==> src/rtl/sri_master_tx.sv <==
// sri_master_tx: serial word transmitter (sclk/MOSI/load), MSB first.
// sclk idles low, the receiver samples MOSI on sclk rising edges, and a load
// strobe follows the last bit so the receiver can latch its shift register.
// Optional feature macro: SRI_TX_DBUF_EN adds a one-word hold buffer so the
// next word can be queued while a transfer is in progress.
module sri_master_tx #(
  parameter int unsigned N   = 64,
  parameter int unsigned DIV = 4
) (
  input  logic         clk,
  input  logic         rst_n,
  input  logic         st,
  input  logic [N-1:0] DI,
  output logic         ready,
  output logic         busy,
  output logic         done,
  output logic         sclk,
  output logic         MOSI,
  output logic         load
);

  localparam int unsigned HW = (DIV > 1) ? $clog2(DIV) : 1;
  localparam int unsigned BW = (N > 1) ? $clog2(N) : 1;

  typedef enum logic [1:0] {
    IDLE  = 2'd0,
    SHIFT = 2'd1,
    LOAD  = 2'd2
  } state_t;

  state_t          r_state;
  logic [N-1:0]    r_shift;
  logic [HW-1:0]   r_hcnt;
  logic [BW-1:0]   r_bcnt;
  logic            r_sclk;
  logic            r_mosi;
  logic            r_load;
  logic            r_busy;
  logic            r_done;
  logic            r_ready;
`ifdef SRI_TX_DBUF_EN
  logic [N-1:0]    r_hold;
  logic            r_full;
`endif

  logic            w_half_end;
  logic            w_bit_last;
  logic [N-1:0]    w_shift_nxt;
  logic            w_load_end;

  // Terminal counts and the next shift-register value
  assign w_half_end  = (r_hcnt == HW'(DIV - 1));
  assign w_bit_last  = (r_bcnt == BW'(N - 1));
  assign w_shift_nxt = r_shift << 1;
  assign w_load_end  = (r_state == LOAD) && w_half_end;

  // Transfer state machine; all outputs come straight from registers
  always_ff @(posedge clk or negedge rst_n) begin
    if (!rst_n) begin
      r_state <= IDLE;
      r_shift <= '0;
      r_hcnt  <= '0;
      r_bcnt  <= '0;
      r_sclk  <= 1'b0;
      r_mosi  <= 1'b0;
      r_load  <= 1'b0;
      r_busy  <= 1'b0;
      r_done  <= 1'b0;
      r_ready <= 1'b1;
`ifdef SRI_TX_DBUF_EN
      r_hold  <= '0;
      r_full  <= 1'b0;
`endif
    end else begin
      r_done <= 1'b0;
      case (r_state)
        IDLE: begin
          if (st) begin
            r_shift <= DI;
            r_mosi  <= DI[N-1];
            r_sclk  <= 1'b0;
            r_hcnt  <= '0;
            r_bcnt  <= '0;
            r_busy  <= 1'b1;
`ifdef SRI_TX_DBUF_EN
            r_ready <= 1'b1;
`else
            r_ready <= 1'b0;
`endif
            r_state <= SHIFT;
          end
        end

        SHIFT: begin
          if (w_half_end) begin
            r_hcnt <= '0;
            if (!r_sclk) begin
              r_sclk <= 1'b1;
            end else if (w_bit_last) begin
              // last falling toggle: park sclk low and raise load
              r_sclk  <= 1'b0;
              r_mosi  <= 1'b0;
              r_load  <= 1'b1;
              r_state <= LOAD;
            end else begin
              // falling toggle: present the next bit
              r_sclk  <= 1'b0;
              r_shift <= w_shift_nxt;
              r_mosi  <= w_shift_nxt[N-1];
              r_bcnt  <= r_bcnt + BW'(1);
            end
          end else begin
            r_hcnt <= r_hcnt + HW'(1);
          end
        end

        LOAD: begin
          if (w_half_end) begin
            r_hcnt <= '0;
            r_load <= 1'b0;
            r_done <= 1'b1;
            r_bcnt <= '0;
`ifdef SRI_TX_DBUF_EN
            if (r_full) begin
              // chain the held word from this edge
              r_shift <= r_hold;
              r_mosi  <= r_hold[N-1];
              r_full  <= 1'b0;
              r_ready <= 1'b1;
              r_state <= SHIFT;
            end else if (st) begin
              // new word offered in the done cycle starts directly
              r_shift <= DI;
              r_mosi  <= DI[N-1];
              r_state <= SHIFT;
            end else begin
              r_busy  <= 1'b0;
              r_ready <= 1'b1;
              r_state <= IDLE;
            end
`else
            r_busy  <= 1'b0;
            r_ready <= 1'b1;
            r_state <= IDLE;
`endif
          end else begin
            r_hcnt <= r_hcnt + HW'(1);
          end
        end

        default: r_state <= IDLE;
      endcase

`ifdef SRI_TX_DBUF_EN
      // queue a word offered mid-transfer when the hold slot is free
      if (st && r_busy && !r_full && !w_load_end) begin
        r_hold  <= DI;
        r_full  <= 1'b1;
        r_ready <= 1'b0;
      end
`endif
    end
  end

  assign ready = r_ready;
  assign busy  = r_busy;
  assign done  = r_done;
  assign sclk  = r_sclk;
  assign MOSI  = r_mosi;
  assign load  = r_load;

endmodule

==> config.mk <==
export PLATFORM = asap7
export DESIGN_NAME = sri_master_tx
export DESIGN_NICKNAME = d
export VERILOG_FILES = /design/src/rtl/sri_master_tx.sv
export SDC_FILE = /design/constraint.sdc
export NUM_CORES = 1
export LEC_CHECK = 0
export ABC_AREA = 1
export BUFFER_PORTS_ARGS = -buffer_cell BUFx2_ASAP7_75t_R
export CAP_MARGIN = 20
export CORE_UTILIZATION = 33
export CORNER = TC
export DETAILED_ROUTE_END_ITERATION = 10
export PLACE_DENSITY = 0.6
export SLEW_MARGIN = 20
export SYNTH_ARGS = -nofsm -noshare
export SYNTH_HDL_FRONTEND = slang
export SYNTH_SLANG_ARGS = --single-unit
==> constraint.sdc <==
# times in ps, capacitances in fF
create_clock -name clk -period 340 [get_ports clk]
set_clock_uncertainty 20 [all_clocks]
set_input_delay 68 -clock clk [delete_from_list [all_inputs] [get_ports clk]]
set_output_delay 68 -clock clk [all_outputs]
set_load 0.5 [all_outputs]
==> qor.csv, run 1 <==
metric;value;unit
Critical Path Start Type;register;
top fanout value on the critical path;28;
max-cap violations;0;
Tmin final;324.6;ps
layout cell share with drive strength beyond 1;0.1767;
end of the worst register-to-register path;r_shift[52];
library cells used by synthesis;27;
hold path depth;3;
Congestion Overflow GR;0;
H-Tree Depth;3;
M2 Wirelength;541;um
leading area contributor after synthesis;DFFASRHQNx1;
Peak VDD IR;3.687;mV
Gate Count Post-Synth;531;
CTS Sinks;79;
relative slew slack;0.5173;
Post-Place Worst Slack;11.53;ps
data required time of the worst path;365;ps
Post-DRT Antenna Nets;0;
Primary FF master, synth;DFFASRHQNx1;
Worst path top cell family by delay;flip-flops;
worst r2r src;r_state[0];
R2R setup slack;15;ps
Hold EP;MOSI;
top area cells in the synthesized netlist;DFFASRHQNx1 41%, OAI21x1 23%, NOR2x1 9.2%;
Least-Margin Pin Slew;154.5;ps
f_max;3.081;GHz
DR pass1 iterations;3;
pin count of the biggest net entering global routing;100;
die footprint;283.1;um^2
final hold violation count;0;
FP Rows;54;
post_cts resized;0;
Routed Wire Length;1388;um
top-area cell type share of the netlist area;0.4129;
Reg2Reg Depth;8;
Via Count;4920;
outcome;completed;
Slew Limit Fails;0;
Clock Pin Slew Worst Setup and Hold Paths;26;ps
placer congestion estimate;0.5044;
most frequent CP cell;NAND2x2;
Starting DRT DRC Count;105;
Finished Layout Cells;787;
Power per Cell Area;13360;nW/um^2
RSZ-0062 raised after global routing;false;
Crit Path Category;reg2reg;
CTS Buffer Depth;2;
CP endpoint kind;register;
hpwl dp;945.3;um
P_leak;62.56;nW
crit share post-route;0.9546;
Total Nets Final;741;
CP cell instances;INVx8, NAND2x2, NAND2x2, INVx4, NOR2x2, NAND2x2, BUFx6f, OAI21x1;
vias in the first global route;4802;
GRT Util Overall;0.06147;
DRC Markers;0;
part of the Yosys area used for sequential elements;0.4129;
#FFs+latches synth;79;
Starting Density;0.3362;
DIE WIDTH;16.83;um
clock root buffer;BUFx4;
WP data arrival;350;ps
io pins;73;
Avg Vias per Cell;6.252;
Layout area overhead;16.62;%
M3 wire len;694;um
input/output buffers;72;
die height;16.83;um
worst skew pair latency;65;ps
setup violators final;0;
CP max stage cell;DFFASRHQNx1;
CP max stage delay;94;ps
Buf/Inv on CP;3;
M4 routed wirelength;107;um
Placed Cells;769;
core area;215.7;um^2
Wirelength per Cell;1.764;um
synthesized area;72.54;um^2
most numerous cell in the Yosys netlist;OAI21x1;
Ys Warns;1;
total negative setup slack;0;ps
first-pass GRT wire length;2283;um
Ant. Diodes;0;
HP Start;DI[63];
Async SR Flop Fraction;1.000;
TritonCTS clock tree;done;
final setup margin;15.43;ps
Avg Inst Size Synth;0.1366;um^2
Synth top cells by count;145 x OAI21x1, 79 x DFFASRHQNx1, 78 x INVx1, 76 x NOR2x1, 69 x AO21x1;
Worst Hold Class;in2reg;
total CTS buffers;9;
## worst reg2reg max path, stage by stage, from the launching register on
cell,delay (ps)
DFFASRHQNx1,94
INVx8,21
NAND2x2,22
NAND2x2,25
INVx4,14
NOR2x2,17
NAND2x2,16
BUFx6f,32
OAI21x1,45
## routing by layer
layer / up-vias / global-route usage / part of all wire
M6: 0 / 0 / 0
M3: 209 / 0.1220 / 0.50
M7: - / 0 / 0
M1: 1917 / - / -
M4: 54 / 0.01939 / 0.077
M5: 0 / 0.01894 / 0.032
M2: 2740 / 0.1403 / 0.39
## final cells by class
cell class | instances | area [um^2]
Clock buffer | 13 | 1.706
Clock inverter | 3 | 0.2479
Fill cell | 1057 | 131.1
Inverter | 81 | 3.703
Multi-Input combinational cell | 335 | 34.72
Sequential cell | 79 | 29.95
Tap cell | 108 | 3.149
Tie cell | 79 | 3.455
Timing Repair Buffer | 89 | 7.669
## cell usage in the layout (no fill, tap or decap), types with 8 or more instances in the layout
master	netlist	final
INVx1	78	78
TIEHIx1	1	79
NAND2x1	20	20
DFFASRHQNx1	79	79
NOR2x1	76	76
OAI21x1	145	145
BUFx3	1	8
AO21x1	69	69
BUFx2	25	72
BUFx4	0	9
## repair_timing
item	in CTS	in global routing
setup buffers	0	2
hold buffers	0	0
setup endpoints to repair	0	3
## kinds of logic (layout without fill, tap and decap cells)
logic type	after synthesis	count (layout)	share of synthesized area
compound gates	224	224	0.3333
buf+inv	116	186	0.1079
simple gates	110	110	0.1431
flops	79	79	0.4129
other cells	1	79	0.0006030
xor+xnor	1	1	0.002211
## how the worst max path moves through the flow
stage,startpoint,to,slack (ps),cells past startpoint
CTS,r_state[1],MOSI,14,7
floorplan,r_bcnt[0],r_shift[10],37,7
global route,r_state[0],r_shift[52],9,8
detailed placement,r_state[1],MOSI,12,7
finish,r_state[0],r_shift[52],15,8
global placement,r_state[1],r_bcnt[5],15,7
## stage by stage
step / power [W] / util / hold slack (ps) / instance area, um^2
final: 0.001130 / 0.3921 / 7.702 / 84.59
after detailed placement: 0.0009426 / 0.3820 / 37.75 / 82.41
after floorplan: 0.0008918 / - / 21.33 / 75.95
after global routing: 0.001181 / 0.3921 / 7.040 / 84.59
after CTS: 0.001140 / 0.3911 / 6.540 / 84.36
after global placement: 0.0009318 / 0.3820 / 36.18 / 82.41
## power by group
group	internal, W	switching, W	total (W)
Clock	0.0000981	0.000101	0.000199
Combinational	0.000195	0.000306	0.000501
Sequential	0.000366	0.0000636	0.000430
## flip-flops by register name, indices dropped and copies added (netlist names), 2 cells and up
name and flops:
r_bcnt 6, r_hcnt 2, r_state 2, r_shift 63
Power figures use the tool's default switching activity.
==> inputs of run 2 (changes only) <==
Clock period 340 ps to 320 ps, I/O delays scaled along.
==> qor.csv, run 2 (synthesized netlist as in run 1, its figures left out) <==
metric;value;unit;change
commonest non-fill, non-tap cell in the layout;OAI21x1;;
TritonCTS clock tree;done;;
commonest cells after routing, fill and taps aside;145 x OAI21x1, 79 x DFFASRHQNx1, 79 x TIEHIx1, 78 x INVx1;;
FP Rows;54;;unchanged
relative slew slack;0.5952;;+0.07795
CTS Sinks;79;;unchanged
input/output buffers;72;;unchanged
top fanout value on the critical path;10;;-64%
pin count of the biggest net entering global routing;96;;-4.0%
Clock Pin Slew Worst Setup and Hold Paths;25;ps;about the same
total CTS buffers;9;;unchanged
Post-Place Worst Slack;-9.329;ps;-20.86 ps
final hold violation count;0;;unchanged
Slew Limit Fails;0;;unchanged
core area;215.7;um^2;unchanged
Tmin final;304.8;ps;-19.73 ps
placer congestion estimate;0.5119;;+1.5%
Least-Margin Pin Slew;129.5;ps;-24.94 ps
Finished Layout Cells;792;;+0.64%
Starting DRT DRC Count;92;;-12%
die height;16.83;um;unchanged
max-cap violations;0;;unchanged
outcome;completed;;
Placed Cells;772;;+0.39%
io pins;73;;unchanged
Post-DRT Antenna Nets;0;;unchanged
DRC Markers;0;;unchanged
max reg flops;63;;unchanged
FILL cells;1108;;+4.8%
Overall Power;0.001200;W;+6.2%
Ant. Diodes;0;;unchanged
Routed Wire Length;1386;um;-0.14%
Total Nets Final;746;;+0.67%
Avg Vias per Cell;6.208;;-0.69%
hpwl dp;957.5;um;+1.3%
Layout area overhead;17.29;%;
launch point of the worst path;r_state[0];;
clock root buffer;BUFx4;;
Worst Hold Class;in2reg;;
first-pass GRT wire length;2301;um;+0.79%
worst r2r src;r_state[0];;
Crit Path Category;reg2reg;;
Starting Density;0.3362;;unchanged
crit share post-route;0.9526;;-0.002006
CP endpoint kind;register;;
vias in the first global route;4836;;+0.71%
Critical Path Start Type;register;;
Post-DP Area;82.79;um^2;+0.46%
Via Count;4917;;-0.061%
top flop regs;r_shift: 63 flops, r_bcnt: 6 flops;;
Peak VDD IR;3.051;mV;-17%
DR pass1 iterations;3;;unchanged
P_leak;63.34;nW;+1.2%
Power per Cell Area;14110;nW/um^2;+5.6%
Most flops, register;r_shift;;
GRT Util Overall;0.06217;;+0.0006970
die footprint;283.1;um^2;unchanged
H-Tree Depth;3;;unchanged
worst skew pair latency;66;ps;about the same
setup violators final;0;;unchanged
final instance area;85.07;um^2;+0.57%
Wirelength per Cell;1.750;um;-0.77%
f_max;3.280;GHz;+6.5%
Finished Core Util;0.3944;;+0.002230
RSZ-0062 raised after global routing;false;;
DIE WIDTH;16.83;um;unchanged
final setup margin;15.16;ps;-0.2656 ps
CTS Buffer Depth;2;;unchanged
HP Start;DI[0];;
WP data arrival;331;ps;-19 ps
Congestion Overflow GR;0;;unchanged
layout cell share with drive strength beyond 1;0.1842;;+0.007480
data required time of the worst path;346;ps;-19 ps
## run 2: changes by cell type in the layout (fill, tap and decap cells not counted)
cell and delta:
BUFx2 +3, INVx5 +2, NOR2x2 +1, NOR2x1 -1, INVx4 -2, BUFx3 +2
## run 2: power breakdown
group	internal [W]	switching [W]
Combinational	0.000212	0.000327
Sequential	0.000389	0.0000693
Clock	0.0000953	0.000107
## run 2: worst max-delay path, stage by stage, from the launching register on
cell and delay [ps]:
DFFASRHQNx1 63, BUFx6f 28, INVx8 12, NAND2x2 19, NAND2x2 24, INVx4 13
NOR2x2 16, NAND2x2 23, BUFx3 42, OAI21x1 19
## run 2: metrics by stage
stage               setup TNS (ps)  hold WS [ps]
finish                           0         5.122
global route                     0        0.7904
CTS                              0         2.514
detailed placement          -278.6         37.38
global placement            -33.25         36.17
floorplan                        0         17.33
## run 2: area by class of cell
cell class | instances | area (um^2) | area share
clock inverter | 3 | 0.2770 | 0.003256
clock buffer | 13 | 1.575 | 0.01851
sequential | 79 | 29.95 | 0.3520
tie | 79 | 3.455 | 0.04062
tap | 108 | 3.149 | 0.03702
multi-input combinational | 335 | 34.77 | 0.4087
timing repair buffer | 94 | 8.194 | 0.09632
inverter | 81 | 3.703 | 0.04353
## run 2: path summary, 6_finish.rpt
| check | end | slack [ps] | cells after the start |
|---|---|---|---|
| setup / recovery | r_shift[5] | 15 | 9 |
| setup reg to reg | r_shift[5] | 15 | 9 |
| hold / removal | r_shift[0] | 5 | 4 |
| min in group asynchronous | done | 11 | 3 |
| max in group asynchronous | ready | 222 | 3 |
| hold reg to reg | r_shift[0] | 36 | 1 |
## run 2: per-layer routing
metal  wire length [um]  vias up  track usage
M1                    -     1927            -
M2                  543     2703       0.1385
M3                  695      231       0.1249
M4                   93       56      0.01690
M5                   54        0      0.02367
M6                    0        0            0
M7                    0        -            0
## run 2: repair_timing
item                       CTS  global route
hold buffers                 1             1
setup endpoints to repair   50            14
setup buffers                2             0
gates resized for setup      0             1
gates cloned                 0             0
hold endpoints to repair    15             1
